===== src/rtl/fir_pkg.sv =====
// Shared types and constants for the FIR tap accumulator datapath.
package fir_pkg;

    typedef enum logic {
        ACC  = 1'b0,
        HOLD = 1'b1
    } acc_state_t;

    localparam int          PROD_W  = 32;
    localparam logic [31:0] SAT_MAX = 32'h7FFF_FFFF;
    localparam logic [31:0] SAT_MIN = 32'h8000_0000;

endpackage


===== src/rtl/rca_32bit.sv =====
// 32-bit ripple-carry adder built from a chain of full-adder cells.
module rca_32bit
    import fir_pkg::*;
(
    input  logic [PROD_W-1:0] a,
    input  logic [PROD_W-1:0] b,
    input  logic              c,
    output logic [PROD_W-1:0] sum,
    output logic              cout
);

    logic [PROD_W:0] carry_s;

    assign carry_s[0] = c;

    for (genvar i = 0; i < PROD_W; i++) begin : g_fa
        assign sum[i]       = a[i] ^ b[i] ^ carry_s[i];
        assign carry_s[i+1] = (a[i] & b[i]) | (carry_s[i] & (a[i] ^ b[i]));
    end

    assign cout = carry_s[PROD_W];

endmodule


===== src/rtl/fir_tap_accumulator.sv =====
// Sequential MAC back end: sums NTAPS signed products (or fewer on in_last) into one sample.
// Define FIR_ACC_SAT_EN to clamp the accumulator on signed overflow instead of wrapping.
module fir_tap_accumulator
    import fir_pkg::*;
#(
    parameter  int NTAPS = 16,
    localparam int CNT_W = $clog2(NTAPS)
) (
    input  logic              clk,
    input  logic              rst,
    input  logic              in_valid,
    output logic              in_ready,
    input  logic [31:0]       in_data,
    input  logic              in_last,
    output logic              out_valid,
    input  logic              out_ready,
    output logic [31:0]       out_data,
    output logic              out_ovf,
    output logic [CNT_W-1:0]  tap_cnt
);

    acc_state_t        state_r;
    logic [PROD_W-1:0] acc_r;
    logic [PROD_W-1:0] sum_s;
    logic [PROD_W-1:0] next_acc_s;
    logic              ovf_s;
    logic              accept_s;
    logic              done_s;
    logic              rca_cout_unused_s;

    rca_32bit u_rca (
        .a    (acc_r),
        .b    (in_data),
        .c    (1'b0),
        .sum  (sum_s),
        .cout (rca_cout_unused_s)
    );

    // Signed overflow: both operands share a sign that the sum does not.
    assign ovf_s    = (acc_r[31] == in_data[31]) & (sum_s[31] != acc_r[31]);
    assign in_ready = (state_r == ACC) & ~rst;
    assign accept_s = in_valid & in_ready;
    assign done_s   = in_last | (tap_cnt == CNT_W'(NTAPS - 1));

    // Next accumulator value: clamped or wrapped depending on build.
    always_comb begin
        next_acc_s = sum_s;
`ifdef FIR_ACC_SAT_EN
        if (ovf_s) begin
            next_acc_s = acc_r[31] ? SAT_MIN : SAT_MAX;
        end else begin
            next_acc_s = sum_s;
        end
`else
        next_acc_s = sum_s;
`endif
    end

    // Accumulate/hold state machine with all outputs registered.
    always_ff @(posedge clk) begin
        if (rst) begin
            state_r   <= ACC;
            acc_r     <= 32'h0000_0000;
            tap_cnt   <= '0;
            out_valid <= 1'b0;
            out_data  <= 32'h0000_0000;
            out_ovf   <= 1'b0;
        end else begin
            case (state_r)
                ACC: begin
                    if (accept_s) begin
                        acc_r   <= next_acc_s;
                        tap_cnt <= tap_cnt + CNT_W'(1);
                        out_ovf <= out_ovf | ovf_s;
                        if (done_s) begin
                            state_r   <= HOLD;
                            out_valid <= 1'b1;
                            out_data  <= next_acc_s;
                        end else begin
                            state_r <= ACC;
                        end
                    end else begin
                        state_r <= ACC;
                    end
                end
                HOLD: begin
                    // Products offered here are not consumed; in_ready is low.
                    if (out_ready) begin
                        state_r   <= ACC;
                        out_valid <= 1'b0;
                        acc_r     <= 32'h0000_0000;
                        tap_cnt   <= '0;
                        out_ovf   <= 1'b0;
                    end else begin
                        state_r <= HOLD;
                    end
                end
                default: begin
                    state_r   <= ACC;
                    out_valid <= 1'b0;
                end
            endcase
        end
    end

endmodule


===== config.mk =====
export PLATFORM = asap7
export DESIGN_NAME = fir_tap_accumulator
export DESIGN_NICKNAME = d
export VERILOG_FILES = /design/src/rtl/fir_pkg.sv /design/src/rtl/rca_32bit.sv /design/src/rtl/fir_tap_accumulator.sv
export SDC_FILE = /design/constraint.sdc
export NUM_CORES = 1
export LEC_CHECK = 0
export BUFFER_PORTS_ARGS = -buffer_cell BUFx2_ASAP7_75t_R
export CAP_MARGIN = 0
export CORE_MARGIN = 1
export CORE_UTILIZATION = 50
export CORNER = TC
export CTS_BUF_LIST = BUFx4_ASAP7_75t_R BUFx8_ASAP7_75t_R
export DETAILED_ROUTE_END_ITERATION = 7
export PLACE_DENSITY = 0.74
export SETUP_SLACK_MARGIN = 40.0
export SLEW_MARGIN = 20
export SYNTH_ARGS = -nofsm -noshare
export SYNTH_HDL_FRONTEND = slang
export SYNTH_SLANG_ARGS = --single-unit

===== constraint.sdc =====
# times in ps, capacitances in fF
create_clock -name clk -period 2950 [get_ports clk]
set_input_delay 295 -clock clk [delete_from_list [all_inputs] [get_ports clk]]
set_output_delay 295 -clock clk [all_outputs]
set_load 1 [all_outputs]

==> out/results.ini, run 1 <==
[layout]
final_cell_mix=INVx1 (128), BUFx2 (75), DFFHQNx1 (71), AO21x1 (37)
final_common_cell=INVx1
drive_gt1_share_pct=37.81
instances_no_fill=597
antennaDiodeCount=0
syn_to_final_growth_pct=12.70
final_util_pct=57.84
nFillCells=607
nets=583

[yosys]
synth_cell_type_count=27
synthTopCellsByArea=DFFHQNx1 (38%), FAx1 (11%), INVx1 (10%)
synth_area_leader_cell=DFFHQNx1
synth_ff_type=DFFHQNx1
synth.avg_cell_area_um2=0.1203
syn-cell-area_um2=54.88
syn_inst=456
yosysSeqAreaShare_pct=37.73
yosys_warnings=1
synth_nets=523
yosysTopAreaCellShare_pct=37.73
synth-seq-cells=71
synthArstFlopShare_pct=0

[floorplanning]
die-area_um2=155.7
pin_count=76
fp.dieW_um=12.48
num_rows=38
fp.coreArea_um2=106.9
die_y_um=12.48
start_util_pct=51.32

[detailed_routing]
drt_iter0_drc=136
route.vias.total=3724
first_pass_iters=3
wirelength_um=981
postRouteAntennaNets=0
viasPerCell=6.238
wire_per_inst_um=1.643
drcViolationCount=0

[flow_run]
drv_cap=0

[power]
seqPwrFrac_pct=47.8
worst_ir_drop_vdd_mv=0.4141
p_leak_nw=54.35
internal_power_w=0.00004764
switching_share_pct=28.34
combPwrFrac_pct=23.5
p_switching_w=0.00001886
power_density_nw_per_um2=1076
clkPwrFrac_pct=28.8

[critical_path]
path_class=in2reg
timing.rr.end=out_data[31]
worstPathRequired_ps=2996
reg2reg_from=acc_r[0]
rrSetupSlack_ps=1517
cp-end-kind=flop
cpPeakStageDelay_ps=43
cp_max_fo=4
crit_arrival_ps=1653
path_buf_inv=29
slowest_stage=FAx1
crit_cells=64
cp_top_family=adder cells
r2r_cells=64
worstSetupStartpointType=primary input
critPathMostFrequentCell=FAx1

[clock_network]
h-tree-depth=3
cts-buffers-inserted=9
cts_setup_buffers=0
cts_tree=done
root_buffer=BUFx4
numClockSinks=71
cts.clk_slew.worst_paths_ps=22
cts_resized=0
clock_latency_ps=62
cts_hold_buf=0
clk_path_buf_depth=2

[sta]
skew_ps=4.861
finalHoldViolCount=0
finalSetupViolCount=0
slew_violations=0
worst_slew_pin_slew_ps=243.2
setup_tns_ps=0
rsz0062_at_grt=no
fmax_mhz=622.3
fin_crit_sh_pct=54.47
period_minus_slack_ps=1607
slew_headroom_pct=23.99

[hold_path]
hold_start=out_ovf
hp-class=reg2reg
min_to=out_ovf
min_path_cells=1

[global_routing]
gr-total-overflow=0
grt_usage_pct=8.210
grt_start_max_net_pins=68
grt_pass1_wl_mm=1.628
grt_pass1_vias=3832

[run_status]
status=finished, final reports clean

[place]
dp_hpwl_um=691.3
placed_cells=581
gp_congestion=0.5127
portBuffers=75

through the flow:
| stage | setup WS (ps) | hold WS [ps] | area [µm²] | total power [W] |
|---|---|---|---|---|
| 2_1_floorplan | 1368 | 51.85 | 54.88 | 0.00004595 |
| 3_3_place_gp | 1287 | 53.79 | 59.88 | 0.00004833 |
| 3_5_place_dp | 1266 | 53.97 | 60.17 | 0.00004866 |
| 4_1_cts | 1328 | 53.97 | 61.85 | 0.00006693 |
| 5_1_grt | 1264 | 55.09 | 61.85 | 0.00006881 |
| 6_report | 1343 | 53.39 | 61.85 | 0.00006656 |
metal layers:
| metal | routed length [µm] | part of all wire (%) | GRT usage (%) | vias up |
|---|---|---|---|---|
| M2 | 373 | 38 | 17.64 | 2024 |
| M4 | 91 | 9.3 | 2.853 | 49 |
| M3 | 474 | 48 | 16.50 | 185 |
| M5 | 41 | 4.2 | 3.276 | 0 |
| M7 | 0 | 0 | 0 | - |
| M1 | - | - | - | 1466 |
| M6 | 0 | 0 | 0 | 0 |
logic make-up after synthesis:
family	share of synthesized area, %
xor+xnor	0.8767
flops	37.73
fa+ha+maj	11.16
compound gates	20.72
simple gates	14.00
buf+inv	15.52
cell usage after synthesis (6+ instances only):
cell        n
DFFHQNx1   71
BUFx2      12
FAx1       30
AND3x1     33
INVx1     128
AND2x2     32
AO21x1     37
NOR2x1      6
BUFx6f      7
OA21x2     31
BUFx3      10
OA211x2    33
registers in the layout (all words and copies together) (netlist names):
register and flops:
acc_r 32, out_data 32, tap_cnt 4, out_ovf 1, out_valid 1, state_r 1
area by class of cell:
type	count	area [µm²]	area share, %
inverter	130	5.745	9.288
sequential	71	20.70	33.47
timing repair buffer	78	5.847	9.453
clock buffer	13	1.473	2.381
clock inverter	3	0.2041	0.3300
multi-input combinational	226	25.66	41.49
tap	76	2.216	3.583
power by group through the flow:
stage / Sequential, W / Combinational (W) / Clock [W]
2_1_floorplan: 0.0000329 / 0.0000131 / 0
3_3_place_gp: 0.0000330 / 0.0000153 / 0
3_5_place_dp: 0.0000330 / 0.0000157 / 0
4_1_cts: 0.0000318 / 0.0000157 / 0.0000194
5_1_grt: 0.0000319 / 0.0000165 / 0.0000204
6_report: 0.0000318 / 0.0000156 / 0.0000191
worst max-delay path by stage:
stage / from / end
after detailed placement: in_data[0] / out_data[31]
after floorplan: in_data[0] / out_data[31]
final: in_data[0] / out_data[31]
after global routing: in_data[0] / out_data[31]
after CTS: in_data[0] / out_data[31]
after global placement: in_data[0] / out_data[31]
Power figures use the tool's default switching activity.
==> run 2: changes to the inputs <==
ABC_AREA = 1   (was default)
PLACE_DENSITY = 0.76   (was 0.74)
clock period = 1345 ps   (was 2950 ps; I/O delays follow)
==> run 2 against run 1 <==
The flow now finishes with violations (setup timing). Global-route usage fell by 0.70 points. Synthesized cell count rose by 7.5%. Synthesized area is 6.8% higher. Worst setup slack got worse by 1400 ps. Power is 120% higher. Die area increased by 5.7%. Flip-flop and latch count did not move. Non-clock buffer count up 8. Count of clock-buffer cells in the layout down 1. Cell area up 9.5%. Register-to-register slack got worse by 1500 ps. Clock power is 110% higher. Critical endpoint is now acc_r[30]. Largest power group unchanged.
==> out/results.ini, run 2 <==
[layout]
final_cell_mix=INVx1 (129), NAND2x1 (102), BUFx2 (73), DFFHQNx1 (71), AOI21x1 (70)
seq_area_um2=20.70
fin_area_um2=67.71
multiInputGateArea_um2=30.31
instances_no_fill=644
reg.largest.list=acc_r: 32 flops, out_data: 32 flops, tap_cnt: 4 flops
syn_to_final_growth_pct=15.49
nFillCells=624
drive_gt1_share_pct=20.85
nets=631
final_common_cell=INVx1
antennaDiodeCount=0

[detailed_routing]
drcViolationCount=0
route.vias.total=3679
postRouteAntennaNets=0
wire_per_inst_um=1.438
wirelength_um=926
first_pass_iters=4
drt_iter0_drc=46
viasPerCell=5.713

[critical_path]
worstPathRequired_ps=1390
cp-end-kind=flop
slowest_stage=FAx1
r2r_cells=62
path_class=in2reg
critPathMostFrequentCell=FAx1
rrSetupSlack_ps=-14
cp-startpoint=in_data[0]
reg2reg_from=acc_r[0]
crit_end=acc_r[30]
timing.rr.end=acc_r[30]
worstSetupStartpointType=primary input
crit_arrival_ps=1427
cpPeakStageDelay_ps=59
cp_max_fo=3

[floorplanning]
pin_count=76
fp.dieW_um=12.83
start_util_pct=51.55
num_rows=39
die_y_um=12.83
die-area_um2=164.6
fp.coreArea_um2=113.7

[clock_network]
clock_latency_ps=62
h-tree-depth=3
numClockSinks=71
cts.clk_slew.worst_paths_ps=22
cts-buffers-inserted=9
root_buffer=BUFx4
cts_hold_buf=0
cts_tree=done
clk_path_buf_depth=2

[yosys]
synth_cell_type_count=21
yosysTopAreaCellShare_pct=35.31
synth.avg_cell_area_um2=0.1196
syn-cell-area_um2=58.63
synth_most_common_cell=INVx1
synthArstFlopShare_pct=0
synth_nets=557
yosysSeqAreaShare_pct=35.31
synth_ff_type=DFFHQNx1
synth_area_leader_cell=DFFHQNx1
synthTopCellsByArea=DFFHQNx1 (35%), NAND2x1 (15%), AOI21x1 (14%)
yosys_warnings=1
synth-seq-cells=71
syn_inst=490
synth_common_cells=INVx1 (130), NAND2x1 (102), DFFHQNx1 (71)

[flow_run]
drv_cap=0

[global_routing]
grt_use_m3_pct=15.24
grtUsagem2_pct=15.84
gr-total-overflow=0
grt_pass1_vias=3763
grt_pass1_wl_mm=1.607
grt_use_m4_pct=3.158
globalRoute.busiestLayer=M2
grt_usage_pct=7.511
grt_start_max_net_pins=37

[power]
clkPwrFrac_pct=27.1
worst_ir_drop_vdd_mv=0.8972
p_switching_w=0.00004609
internal_power_w=0.0001016
combPwrFrac_pct=26.2
seqPwrFrac_pct=46.7
power_density_nw_per_um2=2183
p_leak_nw=55.89
switching_share_pct=31.19

[place]
placed_cells=627
place_area_um2=65.38
dp_hpwl_um=671
gp_congestion=0.5236
portBuffers=75

[sta]
worst_slew_pin_slew_ps=200.1
fmax_mhz=723.5
rsz0062_at_grt=yes
finalHoldViolCount=0
period_minus_slack_ps=1382
fin_crit_sh_pct=102.8
finalSetupViolCount=5
skew_ps=4.002
slew_headroom_pct=37.47
worst_slack_ps=-37.23
slew_violations=0

[run_status]
violations=setup timing
status=finished, violations left

[hold_path]
hp-class=reg2reg

run 2: worst min-delay path by stage:
stage            start  endpoint  slack, ps  depth (start not counted)
2_1_floorplan  out_ovf   out_ovf         52                          1
3_3_place_gp   out_ovf   out_ovf         54                          1
3_5_place_dp   out_ovf   out_ovf         54                          1
4_1_cts        out_ovf   out_ovf         53                          1
5_1_grt        out_ovf   out_ovf         56                          1
6_report       out_ovf   out_ovf         53                          1
run 2: worst max-delay path, delay by kind of cell:
kind / cells / cell delay, ps
simple gates: 2 / 18
buf+inv: 31 / 529
compound gates: 1 / 17
fa+ha+maj: 30 / 723
run 2: cell type report:
class                      count  share of cell area (%)
sequential                    71                   30.58
tap                           78                   3.359
timing repair buffer          86                   10.23
clock buffer                  12                   2.132
inverter                     133                   8.850
clock inverter                 1                 0.08613
multi-input combinational    263                   44.77
run 2: cells by family (layout without fill, tap and decap cells):
family                     after synthesis  count (layout)  synth area share (%)
buffers and inverters                  156             232                 13.08
adders and majority gates               30              30                 10.45
xor gates and xnor gates                 5               5                 1.368
DFF                                     71              71                 35.31
and+or+nand+nor                        120             120                 18.45
AOI/OAI and AO/OA                      108             108                 21.34
run 2: stage by stage:
step | total power [W] | setup TNS [ps] | setup WS, ps | util [%] | hold WS (ps)
2_1_floorplan | 0.0001029 | -151.6 | -39.44 | - | 51.84
3_3_place_gp | 0.0001092 | -711.9 | -113.8 | 57.49 | 53.73
3_5_place_dp | 0.0001097 | -885.2 | -133.8 | 57.49 | 54.34
4_1_cts | 0.0001484 | -283.8 | -54.80 | 59.05 | 53.36
5_1_grt | 0.0001531 | -921.6 | -135.5 | 59.54 | 55.54
6_report | 0.0001478 | -169.6 | -37.23 | 59.54 | 53.10
run 2: per-layer routing:
layer  part of all wire [%]  wire [µm]
M7                        0          0
M6                        0          0
M5                      3.8         35
M4                       10         93
M3                       48        440
M2                       39        357
run 2: what timing repair did:
item,CTS,global route
resized for setup,4,0
endpoints found under the setup margin,9,11
hold endpoints to repair,0,0
pin swaps,9,3
gates cloned,0,0
setup buffers,1,0
run 2: power by group through the flow:
stage | clock network (W) | logic, W | registers (W)
2_1_floorplan | 0 | 0.0000314 | 0.0000715
3_3_place_gp | 0 | 0.0000376 | 0.0000716
3_5_place_dp | 0 | 0.0000380 | 0.0000716
4_1_cts | 0.0000407 | 0.0000386 | 0.0000690
5_1_grt | 0.0000429 | 0.0000411 | 0.0000691
6_report | 0.0000401 | 0.0000387 | 0.0000690
==> run 3: changes to the inputs <==
clock period = 1160 ps   (was 1345 ps; I/O delays follow)
==> run 3 against run 2 <==
The run still ends with setup timing unresolved. Final cell count up 0.78%. Sequential share of layout area unchanged. Critical path depth unchanged. Clock skew down 0.25 ps. Critical endpoint unchanged.
==> out/results.ini, run 3 (synthesized netlist as in run 2, its figures left out) <==
[run_status]
violations=setup timing
status=finished, violations left

[clock_network]
cts-buffers-inserted=9
clock_latency_ps=62
cts_tree=done
clk_path_buf_depth=2
h-tree-depth=3
cts_hold_buf=0
cts.clk_slew.worst_paths_ps=23
root_buffer=BUFx4
numClockSinks=71

[floorplanning]
fp.dieW_um=12.83
die_y_um=12.83
pin_count=76
num_rows=39
start_util_pct=51.55
die-area_um2=164.6
fp.coreArea_um2=113.7

[layout]
syn_to_final_growth_pct=15.49
final_util_pct=59.54
nFillCells=631
drive_gt1_share_pct=21.54
final_cell_mix=INVx1 (129), NAND2x1 (102), BUFx2 (73), DFFHQNx1 (71), AOI21x1 (70)
antennaDiodeCount=0
fin_area_um2=67.71
reg.largest.list=acc_r: 32 flops, out_data: 32 flops, tap_cnt: 4 flops
nets=633
final_common_cell=INVx1

[critical_path]
cpPeakStageDelay_ps=60
cp_top_family=adder cells
path_buf_inv=31
critPathMostFrequentCell=FAx1
cp-end-kind=flop
crit_arrival_ps=1413
worstPathRequired_ps=1205
worstSetupStartpointType=primary input
slowest_stage=FAx1
path_class=in2reg
cp_max_fo=3

[detailed_routing]
drt_iter0_drc=54
wl_m2_um=344
wire_per_inst_um=1.436
wl_m4_um=75
first_pass_iters=4
drcViolationCount=0
viasPerCell=5.669
m3_length_um=471
postRouteAntennaNets=0
wirelength_um=932
route.vias.total=3679

[sta]
finalSetupViolCount=13
fin_crit_sh_pct=118.0
period_minus_slack_ps=1369
holdWs_ps=53.37
slew_violations=0
worst_slew_pin_slew_ps=217.5
fmax_mhz=730.7
skew_ps=3.749
finalHoldViolCount=0
worst_slack_ps=-208.5
rsz0062_at_grt=yes
slew_headroom_pct=32.02

[place]
dp_slack_ps=-304.1
gp_congestion=0.5037
portBuffers=75
dp_hpwl_um=678
place_area_um2=65.81

[power]
worst_ir_drop_vdd_mv=1.099
power_w=0.0001723
power_density_nw_per_um2=2544
p_leak_nw=55.65

[hold_path]
hp-class=reg2reg

[global_routing]
grt_pass1_wl_mm=1.617
grt_pass1_vias=3849
grt_start_max_net_pins=37
grt_usage_pct=7.506
gr-total-overflow=0

[flow_run]
drv_cap=0

[run 3: changes by cell type in the layout (fill, tap and decap cells not counted), sizes merged]
cell / previous run / this run
BUF: 98 / 101
INV: 134 / 136
[run 3: cell type report]
class	instances	area [µm²]	area share, %
multi-input cells	263	30.31	44.77
flip-flops and latches	71	20.70	30.58
repair buffers	88	6.809	10.06
inverters	133	5.992	8.850
well taps	78	2.274	3.359
clock buffers	13	1.400	2.067
clock inverters	3	0.2187	0.3230
[run 3: path summary, 6_finish.rpt]
| path | slack [ps] | to | cells past startpoint | from |
|---|---|---|---|---|
| worst max-delay path | -209 | acc_r[30] | 64 | in_data[0] |
| worst min-delay path | 53 | out_ovf | 1 | out_ovf |
| worst max register to register | -204 | acc_r[30] | 62 | acc_r[0] |
| worst min register to register | 53 | out_ovf | 1 | out_ovf |
[run 3: stage by stage]
step / setup TNS, ps / cells
2_1_floorplan: -1706 / 490
3_3_place_gp: -2840 / 632
3_5_place_dp: -3152 / 632
4_1_cts: -1960 / 649
5_1_grt: -2990 / 649
6_report: -1749 / 649
[run 3: where the power goes]
group          leakage (nW)  switching (W)  internal (W)
sequential             15.7     0.00000156     0.0000784
combinational          38.0      0.0000282     0.0000165
clock                  1.90      0.0000252     0.0000224
total                  55.6      0.0000550      0.000117
[run 3: metal layers]
| metal | share of wire, % | GRT usage (%) | vias up |
|---|---|---|---|
| M1 | - | - | 1517 |
| M2 | 37 | 15.20 | 1967 |
| M3 | 51 | 15.55 | 147 |
| M4 | 8.0 | 2.866 | 48 |
| M5 | 4.4 | 3.035 | 0 |
| M6 | 0 | 0 | 0 |
| M7 | 0 | 0 | - |
[run 3: repair_timing]
item / CTS / global route
hold endpoints to repair: 0 / 0
resized for setup: 4 / 0
pin swaps: 17 / 4
endpoints found under the setup margin: 17 / 19
setup buffers: 1 / 0
